### config.mk
export PLATFORM = asap7
export DESIGN_NAME = imem_controller
export DESIGN_NICKNAME = d
export VERILOG_FILES = /design/src/rtl/imem_controller_pkg.sv /design/src/rtl/imem_starve_counter.sv /design/src/rtl/imem_controller.sv
export SDC_FILE = /design/constraint.sdc
export NUM_CORES = 1
export LEC_CHECK = 0
export BUFFER_PORTS_ARGS = -buffer_cell BUFx2_ASAP7_75t_R
export CAP_MARGIN = 0
export CORE_ASPECT_RATIO = 2
export CORE_UTILIZATION = 29
export CORNER = TC
export DETAILED_ROUTE_END_ITERATION = 12
export GPL_ROUTABILITY_DRIVEN = 0
export HOLD_SLACK_MARGIN = 15.0
export PLACE_DENSITY = 0.83
export SKIP_LAST_GASP = 1
export SLEW_MARGIN = 40
export SYNTH_ARGS = -nofsm -noshare
export SYNTH_HDL_FRONTEND = slang
export SYNTH_HIERARCHICAL = 1
export SYNTH_MINIMUM_KEEP_SIZE = 0
export SYNTH_SLANG_ARGS = --single-unit
### constraint.sdc
# times in ps, capacitances in fF
create_clock -name clk -period 210 [get_ports clk]
set_input_delay 10.5 -clock clk [delete_from_list [all_inputs] [get_ports clk]]
set_output_delay 10.5 -clock clk [all_outputs]
set_load 2 [all_outputs]
### src/rtl/imem_controller_pkg.sv
// Shared constants, FSM encoding and address helper for the instruction-RAM controller.
package imem_controller_pkg;
  localparam int IMC_ADDRESS_BUS_WIDTH = 10;
  localparam int IMC_INSTRUCTION_WIDTH = 19;
  localparam int IMC_STARVE_LIMIT      = 4;

  typedef enum logic {
    IMC_IDLE  = 1'b0,
    IMC_RDATA = 1'b1
  } imc_state_e;

  function automatic logic is_word_aligned(input logic [1:0] addr_lsb);
    return addr_lsb == 2'b00;
  endfunction
endpackage

### src/rtl/imem_starve_counter.sv
// Saturating count of consecutive loader wins while a fetch is waiting.
module imem_starve_counter #(
  parameter int LIMIT = 4,
  parameter int CNT_W = $clog2(LIMIT + 1)
) (
  input  logic             clk,
  input  logic             reset_n,
  input  logic             inc,
  input  logic             clr,
  output logic [CNT_W-1:0] cnt
);

  always_ff @(posedge clk or negedge reset_n) begin
    if (!reset_n) begin
      cnt <= '0;
    end else if (clr) begin
      cnt <= '0;
    end else if (inc && (cnt < CNT_W'(LIMIT))) begin
      cnt <= cnt + CNT_W'(1);
    end
  end

endmodule

### src/rtl/imem_controller.sv
// Arbitrates the single-port instruction RAM between fetch reads and loader writes,
// and turns the RAM's registered read into a one-cycle fetch response.
module imem_controller
  import imem_controller_pkg::*;
#(
  parameter int ADDRESS_BUS_WIDTH = IMC_ADDRESS_BUS_WIDTH,
  parameter int INSTRUCTION_WIDTH = IMC_INSTRUCTION_WIDTH,
  parameter int STARVE_LIMIT      = IMC_STARVE_LIMIT
) (
  input  logic                         clk,
  input  logic                         reset_n,
  input  logic                         fetch_req,
  input  logic [ADDRESS_BUS_WIDTH-1:0] fetch_addr,
  output logic                         fetch_gnt,
  output logic                         fetch_rvalid,
  output logic [INSTRUCTION_WIDTH-1:0] fetch_rdata,
  output logic                         fetch_err,
  input  logic                         load_req,
  input  logic [ADDRESS_BUS_WIDTH-1:0] load_addr,
  input  logic [INSTRUCTION_WIDTH-1:0] load_wdata,
  output logic                         load_gnt,
  output logic                         load_err,
  output logic [ADDRESS_BUS_WIDTH-1:0] ram_addr,
  output logic                         ram_read,
  output logic                         ram_write,
  output logic [INSTRUCTION_WIDTH-1:0] ram_wdata,
  input  logic [INSTRUCTION_WIDTH-1:0] ram_rdata,
  output logic                         busy
);

  localparam int CNT_W = $clog2(STARVE_LIMIT + 1);

  imc_state_e       state, state_nxt;
  logic [CNT_W-1:0] starve_cnt;
  logic             load_win, fetch_win;

  imem_starve_counter #(
    .LIMIT (STARVE_LIMIT),
    .CNT_W (CNT_W)
  ) u_starve (
    .clk     (clk),
    .reset_n (reset_n),
    .inc     (load_gnt & fetch_req),
    .clr     (fetch_gnt | ~fetch_req),
    .cnt     (starve_cnt)
  );

  always_ff @(posedge clk or negedge reset_n) begin
    if (!reset_n) begin
      state <= IMC_IDLE;
    end else begin
      state <= state_nxt;
    end
  end

  // The loader yields only once it has starved a waiting fetch STARVE_LIMIT times.
  assign load_win  = load_req && (!fetch_req || (starve_cnt < CNT_W'(STARVE_LIMIT)));
  assign fetch_win = !load_win && fetch_req;

  always_comb begin
    state_nxt    = state;
    fetch_gnt    = 1'b0;
    fetch_err    = 1'b0;
    fetch_rvalid = 1'b0;
    fetch_rdata  = '0;
    load_gnt     = 1'b0;
    load_err     = 1'b0;
    ram_addr     = '0;
    ram_read     = 1'b0;
    ram_write    = 1'b0;
    ram_wdata    = '0;
    busy         = 1'b0;
    case (state)
      IMC_IDLE: begin
        if (load_win) begin
          load_gnt = 1'b1;
          if (is_word_aligned(load_addr[1:0])) begin
            ram_write = 1'b1;
            ram_addr  = load_addr;
            ram_wdata = load_wdata;
          end else begin
            load_err = 1'b1;
          end
        end else if (fetch_win) begin
          fetch_gnt = 1'b1;
          if (is_word_aligned(fetch_addr[1:0])) begin
            ram_read  = 1'b1;
            ram_addr  = fetch_addr;
            state_nxt = IMC_RDATA;
          end else begin
            fetch_err = 1'b1;
          end
        end
      end
      IMC_RDATA: begin
        fetch_rvalid = 1'b1;
        fetch_rdata  = ram_rdata;
        busy         = 1'b1;
        state_nxt    = IMC_IDLE;
      end
      default: state_nxt = IMC_IDLE;
    endcase
  end

endmodule

==> results of run 1 <==
-- kinds of logic (layout without fill, tap and decap cells) --
logic type                Yosys count  count (layout)  synth area share, %
DFF                                 4               4                 14.3
and+or+nand+nor                    51              51                 54.1
xor gates and xnor gates            1               1                 1.65
other                               3               6                 1.24
buffers and inverters              17             140                 14.8
AOI/OAI and AO/OA                  13              13                 13.9
-- repair_timing --
action / 4_1_cts / 5_1_grt
pin swaps: 2 / 3
endpoints found under the hold margin: 4 / 0
resized for setup: 6 / 34
hold buffers: 3 / 0
endpoints found under the setup margin: 33 / 44
setup buffers: 3 / 1
cloned: 1 / 2
-- layer usage --
layer | vias up | global-route usage [%] | routed length, um
M3 | 136 | 15.8 | 209
M5 | 0 | 2.68 | 23
M4 | 25 | 5.98 | 78
M6 | 0 | 0 | 0
M7 | - | 0 | 0
M1 | 529 | - | -
M2 | 622 | 13.6 | 140
-- power by group --
part / switching [mW] / internal [mW]
clock network: 0.00800 / 0.0143
logic: 0.0270 / 0.0389
registers: 0.000934 / 0.0139
total: 0.0359 / 0.0672
-- Yosys cell counts (all sizes together), types with 2 or more instances --
| cell type | instances |
|---|---|
| AND2 | 40 |
| AND3 | 3 |
| AND4 | 2 |
| AO32 | 8 |
| BUF | 9 |
| DFFASRHQN | 4 |
| INV | 8 |
| NAND2 | 2 |
| NOR2 | 2 |
| OA21 | 3 |
| TIEHI | 2 |
-- sequential cells by signal (all words and copies together), names as in the netlist --
| register | flops |
|---|---|
| state | 1 |
| u_starve/cnt | 3 |
-- layout make-up --
class                   count  area [um^2]
tie cells                   6        0.262
multi-input cells          65         7.93
repair buffers            129         10.7
well taps                  62         1.81
clock buffers               3        0.219
inverters                   8        0.496
fillers                   166         12.3
flip-flops and latches      4         1.52
-- cell usage in the layout, fill, tap and decap left out, types with 3 or more instances in the layout --
cell         count
AND2x2          12
AND2x4          28
AO32x1           8
BUFx2          112
BUFx3            5
BUFx6f          14
DFFASRHQNx1      4
INVx2            3
OA21x2           3
TIEHIx1          4
-- worst min-delay path, stage by stage --
cell and delay, ps:
BUFx2 13, BUFx2 16, BUFx2 15, BUFx2 21
-- metrics by stage --
stage | setup slack, ps | cell area (um^2) | power [mW] | utilization (%)
3_5_place_dp | -11.8 | 20.4 | 0.0747 | 57.9
6_report | -42.3 | 22.9 | 0.103 | 65.0
4_1_cts | -41.6 | 21.3 | 0.0993 | 60.5
5_1_grt | -48.4 | 22.9 | 0.107 | 65.0
3_3_place_gp | -8.61 | 20.4 | 0.0741 | 57.9
2_1_floorplan | -12.9 | 10.8 | 0.0444 | -
-- worst min-delay path by stage --
stage / startpoint / endpoint / slack [ps] / cells after the start
after CTS: reset_n / u_starve/cnt[2] / 15 / 4
after global placement: reset_n / u_starve/cnt[2] / 5 / 1
after global routing: reset_n / u_starve/cnt[0] / 16 / 4
after floorplan: reset_n / state / -11 / 0
after detailed placement: reset_n / u_starve/cnt[2] / 6 / 1
final: reset_n / u_starve/cnt[0] / 16 / 4
==> metrics.txt, run 1 <==
status=complete, but fails checks; failing checks=setup timing; Stages on worst setup path=6; Fin Hold WS=15.9 ps; Area Overhead vs Synth=116%; global route total overflow=0; largest net degree at the start of global routing=22; Critical Path RT=200 ps; Tot GR Track Use=7.80%; maximum clock path buffer count=2; Critical Path AT=242 ps; DR WL/cell=1.63 um; Synth area leader=AND2x4; Synth Register Bits=4; crit path buf inv count=4; Reg-to-Reg End=u_starve/cnt[1]; cell count of the worst reg-to-reg path=8; placed cells=264; n_diodes=0; Boundary Pins=118; Final HPWL DP=381 um; final non-filler cell total=277; PortBufs=115; htree depth=1; Synth cell types=25; drt total wl=452 um; Worst R2R Setup Slack=-31 ps; critical path's top delay family=buffers and inverters; Critical Path End=ram_addr[4]; synthesized area=10.6 um^2; min-delay worst type=in -> async; Crit Path Class=reg -> out; Mean Syn Cell Area=0.119 um^2; Clock Tree Root=BUFx2; Leak=28.7 nW; Post-Route Setup TNS=-1351 ps; CP Launch Point=u_starve/cnt[2]; clk slew on worst S/H paths=9 ps; CP max FO=11; minimum clock period after layout=252 ps; Slowest-stage cell, CP=DFFASRHQNx1; final-report hold violation count=0; CP endpoint kind=output port; clock sink total=4; fin crit share=120%; ratio of cells with drive above 1 in the final layout=87.4%; post-synth top area share=26.1%; reg2reg start=u_starve/cnt[2]; Residual DRC=0; CTS tree=built; Final WS setup=-42.3 ps; Ys Warns=33; Nets=279; first-pass GRT wire length=657 um; crit-path cells=INVx2 -> BUFx3 -> OA211x2 -> BUFx6f -> AO32x1 -> BUFx2; Avg Vias per Cell=4.74; Slew HR=82.7%; sequential share of the synthesized area=14.3%; Top FF cell, synth=DFFASRHQNx1; CTS buffer count=3; leading post-synthesis cells by cell area=AND2x4, AND2x2, DFFASRHQNx1; skew final=1.08 ps; die height=10.6 um; Die Width=6.28 um; drt pass-1 iters=4; Antenna Nets Post-Route=0; Max VDD drop=1.07 mV; maximum clock rate=3960 MHz; pwr/cell area=4500 nW/um^2; maxcap violations=0; Least-Margin Pin Slew=55.4 ps; CP max stage delay=61 ps; Core Rows=31; Slew Limit Fails=0; DIE AREA=66.2 um^2; CP Launch Type=flop; initial DRC count=21; initial core utilization=30.1%; core area=35.3 um^2; clock latency on the worst-skew pair=33 ps; final setup fails=43; RSZ-0062 raised after global routing=true; Synth async-reset ratio=100%; Cells after Synth=89; vias in the first global route=1,301; Vias=1,312
Power figures use the tool's default switching activity.
==> run 2: changes to the inputs <==
==> constraint.sdc (replaced) <==
# times in ps, capacitances in fF
create_clock -name clk -period 210 [get_ports clk]
set_input_delay 10.5 -clock clk [delete_from_list [all_inputs] [get_ports clk]]
set_output_delay 10.5 -clock clk [all_outputs]
set_load 0.5 [all_outputs]
==> run 2 against run 1 <==
  * The run still ends with setup timing unresolved
  * Non-clock buffer count up 2
  * Cell count up 0.72%
  * Utilization shrank 1.6 points
  * Combinational power down 7.0%
  * Sequential power about the same
  * Clock skew up 0.40 ps
  * Fmax rose by 1.5%
  * Worst hold slack gained 14 ps
  * Worst setup slack gained 3.7 ps
  * Routed wire length up 0.44%
  * Global-route usage increased by 0.25 points
  * Sequential cell count did not move
==> metrics.txt, run 2 (synthesis results as in run 1) <==
status=complete, but fails checks (unchanged); failing checks=setup timing (unchanged); drt pass-1 iters=4 (unchanged); PortBufs=115 (unchanged); n_diodes=0 (unchanged); DR WL/cell=1.63 um (about the same); minimum clock period after layout=249 ps (was 252 ps); final-report hold violation count=0 (unchanged); placed cells=265 (was 264); Int Power=68.1 uW (was 67.2 uW); Avg Vias per Cell=4.71 (was 4.74); max FFs per register=3 (unchanged); final setup fails=33 (was 43); pwr/cell area=4420 nW/um^2 (was 4500 nW/um^2); DIE AREA=66.2 um^2 (unchanged); final non-filler cell total=279 (was 277); vias in the first global route=1,352 (was 1,301); clock sink total=4 (unchanged); CP max FO=8 (was 11); maximum clock path buffer count=2 (unchanged); most common cell after layout, fill and taps aside=BUFx2 (unchanged); first-pass GRT wire length=680 um (was 657 um); sw frac=31.1% (was 34.8%); Die Width=6.28 um (unchanged); maximum clock rate=4020 MHz (was 3960 MHz); die height=10.6 um (unchanged); Core Rows=31 (unchanged); Logic pwr share=62.1% (was 63.9%); Slew Limit Fails=0 (unchanged); CP Launch Type=flop (unchanged); CP endpoint kind=output port (unchanged); Max VDD drop=1.02 mV (was 1.07 mV); Biggest register=u_starve/cnt (unchanged); Vias=1,313 (was 1,312); Placed Area=20.4 um^2 (about the same); Nets=281 (was 279); min-delay worst type=in -> async (unchanged); crit-path cells=INVx2 -> NAND2x2 -> AND4x2 -> BUFx6f -> AO32x1 -> BUFx3 (was INVx2 -> BUFx3 -> OA211x2 -> BUFx6f -> AO32x1 -> BUFx2); Reg power frac=15.0% (was 14.4%); commonest non-fill, non-tap cells in the layout=BUFx2, AND2x4, AND2x2, BUFx6f, BUFx3 (was BUFx2, AND2x4, BUFx6f, AND2x2, AO32x1); Boundary Pins=118 (unchanged); Critical Path RT=200 ps (about the same); clock network fraction of total power=22.9% (was 21.7%); Worst R2R Setup Slack=-10 ps (was -31 ps); Slowest-stage cell, CP=DFFASRHQNx1 (unchanged); drt total wl=454 um (was 452 um); design area=22.4 um^2 (was 22.9 um^2); Leak=26.9 nW (was 28.7 nW); maxcap violations=0 (unchanged); Crit Path Class=reg -> out (unchanged); Area Overhead vs Synth=111% (was 116%); initial core utilization=30.1% (unchanged); top flop regs=u_starve/cnt (3), state (1) (unchanged); ratio of cells with drive above 1 in the final layout=87.1% (was 87.4%); CTS buffer count=3 (unchanged); core area=35.3 um^2 (unchanged); largest net degree at the start of global routing=22 (unchanged); Clock Tree Root=BUFx2 (unchanged); Final WS setup=-38.7 ps (was -42.3 ps); CTS tree=built (unchanged); Tot GR Track Use=8.05% (was 7.80%); RSZ-0062 raised after global routing=true (unchanged); CP Launch Point=u_starve/cnt[2] (unchanged); total power=98.8 uW (was 103 uW); CP max stage delay=61 ps (about the same); htree depth=1 (unchanged); clock latency on the worst-skew pair=34 ps (was 33 ps); clk slew on worst S/H paths=10 ps (was 9 ps); global route total overflow=0 (unchanged); skew final=1.48 ps (was 1.08 ps); Residual DRC=0 (unchanged); Switch Pwr=30.7 uW (was 35.9 uW); initial DRC count=14 (was 21); fin crit share=118% (was 120%); Critical Path AT=238 ps (was 242 ps); Final HPWL DP=396 um (was 381 um); reg2reg start=state (was u_starve/cnt[2]); Antenna Nets Post-Route=0 (unchanged); Slew HR=81.5% (was 82.7%); Least-Margin Pin Slew=59.3 ps (was 55.4 ps)
-- run 2: layer usage --
metal | up-vias | routed length (um) | track usage [%]
M1 | 533 | - | -
M4 | 27 | 79 | 5.61
M6 | 0 | 0 | 0
M5 | 0 | 25 | 2.50
M3 | 138 | 207 | 17.1
M2 | 615 | 142 | 13.9
M7 | - | 0 | 0
-- run 2: stage by stage --
stage	hold WS (ps)	TNS, ps	utilization [%]	setup WS [ps]
after floorplan	-10.7	-20.0	-	-11.2
after global placement	5.15	-29.9	57.8	-2.18
after detailed placement	5.39	-76.0	57.8	-5.01
after CTS	29.8	-1200	61.2	-38.0
after global routing	30.0	-1352	63.4	-47.2
final	30.2	-1057	63.4	-38.7
-- run 2: final timing paths --
kind                                    to  depth (start not counted)
setup / recovery               ram_addr[8]                          6
hold reg to reg            u_starve/cnt[1]                          2
max in group asynchronous  u_starve/cnt[1]                          5
setup reg to reg           u_starve/cnt[1]                          6
min in group clk                     state                          3
hold / removal             u_starve/cnt[2]                          5
-- run 2: cell type report --
| type | instances | area [um^2] |
|---|---|---|
| clock buffers | 3 | 0.219 |
| flip-flops and latches | 4 | 1.52 |
| multi-input cells | 65 | 7.46 |
| inverters | 8 | 0.496 |
| repair buffers | 131 | 10.6 |
| fillers | 204 | 12.9 |
| tie cells | 6 | 0.262 |
| well taps | 62 | 1.81 |
-- run 2: critical path, delay by kind of cell, from the launching register on --
kind / cells / cell delay [ps]
buf+inv: 3 / 59
simple gates: 2 / 57
compound gates: 1 / 26
flops: 1 / 61
-- run 2: what timing repair did --
action                                  in CTS  in global routing
gates cloned                                 2                  3
gates resized for setup                     20                 17
endpoints found under the setup margin      30                 54
pin swaps                                    3                  7
setup buffers                                1                  1
hold buffers                                 4                  0
hold endpoints to repair                     4                  0
-- run 2: power groups by stage --
stage	clock (mW)	combinational (mW)	sequential (mW)
2_1_floorplan	0	0.0238	0.0151
3_3_place_gp	0	0.0532	0.0151
3_5_place_dp	0	0.0539	0.0151
4_1_cts	0.0227	0.0588	0.0148
5_1_grt	0.0240	0.0640	0.0149
6_report	0.0226	0.0613	0.0148
==> run 3: changes to the inputs <==
--- a/config.mk
+++ b/config.mk
@@ -14,8 +14,9 @@
 export GPL_ROUTABILITY_DRIVEN = 0
 export HOLD_SLACK_MARGIN = 15.0
 export PLACE_DENSITY = 0.83
+export RECOVER_POWER = 100
 export SKIP_LAST_GASP = 1
-export SLEW_MARGIN = 40
+export SLEW_MARGIN = 20
 export SYNTH_ARGS = -nofsm -noshare
 export SYNTH_HDL_FRONTEND = slang
 export SYNTH_HIERARCHICAL = 1
==> run 3 against run 2 <==
  * The run still ends with setup timing unresolved
  * Utilization is 0.083 points lower
  * Sequential share of layout area hardly changed
  * Largest cell class unchanged
  * Combinational power hardly changed
  * Non-clock buffer count stayed put
  * Fmax stayed put
  * Clock skew stayed put
  * Design area is 0.13% lower
  * Critical endpoint unchanged
  * Worst hold slack stayed put
  * Die area stayed put
==> metrics.txt, run 3 (synthesis results as in run 1) <==
pwr/cell area=4420 nW/um^2 (about the same); FF/Latch Area=1.52 um^2 (unchanged); maximum clock path buffer count=2 (unchanged); placed cells=265 (unchanged); Critical Path AT=238 ps (about the same); die height=10.6 um (unchanged); initial DRC count=14 (unchanged); Residual DRC=0 (unchanged); drt total wl=455 um (was 454 um); CP Launch Type=flop (unchanged); Slew HR=81.5% (unchanged); sw frac=31.0% (was 31.1%); Tot GR Track Use=8.05% (unchanged); fin crit share=118% (about the same); largest net degree at the start of global routing=22 (unchanged); DR WL/cell=1.63 um (about the same); Biggest register=u_starve/cnt (unchanged); clock sink total=4 (unchanged); fill count=204 (unchanged); PortBufs=115 (unchanged); most common cell after layout, fill and taps aside=BUFx2 (unchanged); Logic pwr share=62.0% (was 62.1%); CP max stage delay=61 ps (about the same); Max VDD drop=1.02 mV (about the same); routed length on M2=142 um (unchanged); Placed Area=20.4 um^2 (unchanged); CTS tree=built (unchanged); initial core utilization=30.1% (unchanged); Switch Pwr=30.6 uW (was 30.7 uW); Final WS setup=-38.7 ps (about the same); crit-path cells=INVx2 -> NAND2x2 -> AND4x2 -> BUFx6f -> AO32x1 -> BUFx3 (unchanged); Leak=26.8 nW (was 26.9 nW); Least-Margin Pin Slew=59.3 ps (unchanged); Clock Tree Root=BUFx2 (unchanged); area of the multi-input gates=7.46 um^2 (unchanged); first-pass GRT wire length=680 um (unchanged); DR WL M3=207 um (unchanged); DIE AREA=66.2 um^2 (unchanged); CTS buffer count=3 (unchanged); Avg Vias per Cell=4.71 (unchanged); final-report hold violation count=0 (unchanged); critical path's top delay family=flip-flops (unchanged); top flop regs=u_starve/cnt (3), state (1) (unchanged); final setup fails=49 (was 33); max FFs per register=3 (unchanged); Boundary Pins=118 (unchanged); n_diodes=0 (unchanged); drt pass-1 iters=4 (unchanged); Crit Path Class=reg -> out (unchanged); final non-filler cell total=279 (unchanged); status=complete, but fails checks (unchanged); global route total overflow=0 (unchanged); commonest non-fill, non-tap cells in the layout=BUFx2, AND2x4, AND2x2, BUFx6f, BUFx3 (unchanged); total power=98.7 uW (was 98.8 uW); CP max FO=8 (unchanged); Antenna Nets Post-Route=0 (unchanged); failing checks=setup timing (unchanged); Critical Path RT=200 ps (about the same); Slowest-stage cell, CP=DFFASRHQNx1 (unchanged); M4 wire length=79 um (unchanged); design area=22.3 um^2 (was 22.4 um^2); Vias=1,313 (unchanged); maximum clock rate=4020 MHz (unchanged); htree depth=1 (unchanged); Die Width=6.28 um (unchanged); minimum clock period after layout=249 ps (about the same); clock latency on the worst-skew pair=34 ps (about the same); crit path buf inv count=3 (unchanged); RSZ-0062 raised after global routing=true (unchanged); fin util=63.4% (about the same); Fin Hold WS=30.2 ps (unchanged); Nets=281 (unchanged); ratio of cells with drive above 1 in the final layout=87.1% (unchanged); Int Power=68.0 uW (was 68.1 uW); Core Rows=31 (unchanged); clk slew on worst S/H paths=10 ps (about the same); CP endpoint kind=output port (unchanged); skew final=1.48 ps (unchanged); clock network fraction of total power=22.9% (about the same); Final HPWL DP=396 um (unchanged); min-delay worst type=in -> async (unchanged); Slew Limit Fails=0 (unchanged); Reg power frac=15.0% (about the same); maxcap violations=0 (unchanged); Area Overhead vs Synth=110% (was 111%); vias in the first global route=1,352 (unchanged); core area=35.3 um^2 (unchanged)
[run 3: cell types whose count changed in the layout (fill, tap and decap cells not counted)]
cell | previous run | this run
INVx4 | 2 | 1
INVx2 | 2 | 3
[run 3: what timing repair did]
item | 4_1_cts | 5_1_grt
gates resized for setup | 20 | 17
setup buffers | 1 | 1
endpoints found under the hold margin | 4 | 0
hold buffers | 4 | 0
pin swaps | 3 | 7
cloned | 2 | 3
endpoints found under the setup margin | 30 | 54
[run 3: path summary, 6_finish.rpt]
kind	startpoint	end	slack (ps)	cells past startpoint
worst min register to register	u_starve/cnt[1]	u_starve/cnt[1]	82	2
worst max-delay path	u_starve/cnt[2]	ram_addr[8]	-39	6
worst min-delay path	reset_n	u_starve/cnt[2]	30	5
worst max register to register	state	u_starve/cnt[1]	-7	6
max in group asynchronous	reset_n	u_starve/cnt[1]	163	5
min in group clk	fetch_addr[0]	state	31	3
[run 3: tightest hold or removal path, stage by stage]
cell and delay (ps):
BUFx2 13, BUFx2 15, BUFx2 15, BUFx2 15, BUFx2 21
[run 3: layout make-up]
cell class | count | area share, %
Tie cell | 6 | 1.17
Sequential cell | 4 | 6.79
Timing Repair Buffer | 131 | 47.5
Clock buffer | 3 | 0.979
Tap cell | 62 | 8.09
Multi-Input combinational cell | 65 | 33.4
Inverter | 8 | 2.09
[run 3: power groups by stage]
stage          Combinational (mW)  Sequential, mW  Clock (mW)
6_report                   0.0612          0.0148      0.0226
5_1_grt                    0.0639          0.0149      0.0240
4_1_cts                    0.0588          0.0148      0.0227
3_5_place_dp               0.0539          0.0151           0
3_3_place_gp               0.0532          0.0151           0
2_1_floorplan              0.0238          0.0151           0
[run 3: through the flow]
step	TNS (ps)	setup slack, ps
CTS	-1200	-38.0
finish	-1060	-38.7
global placement	-29.9	-2.18
detailed placement	-76.0	-5.01
global route	-1468	-47.2
floorplan	-20.0	-11.2
[run 3: per-layer routing]
metal	part of all wire [%]	GRT usage [%]
M6	0	0
M5	5.5	2.50
M2	31	13.9
M7	0	0
M3	45	17.1
M4	17	5.61
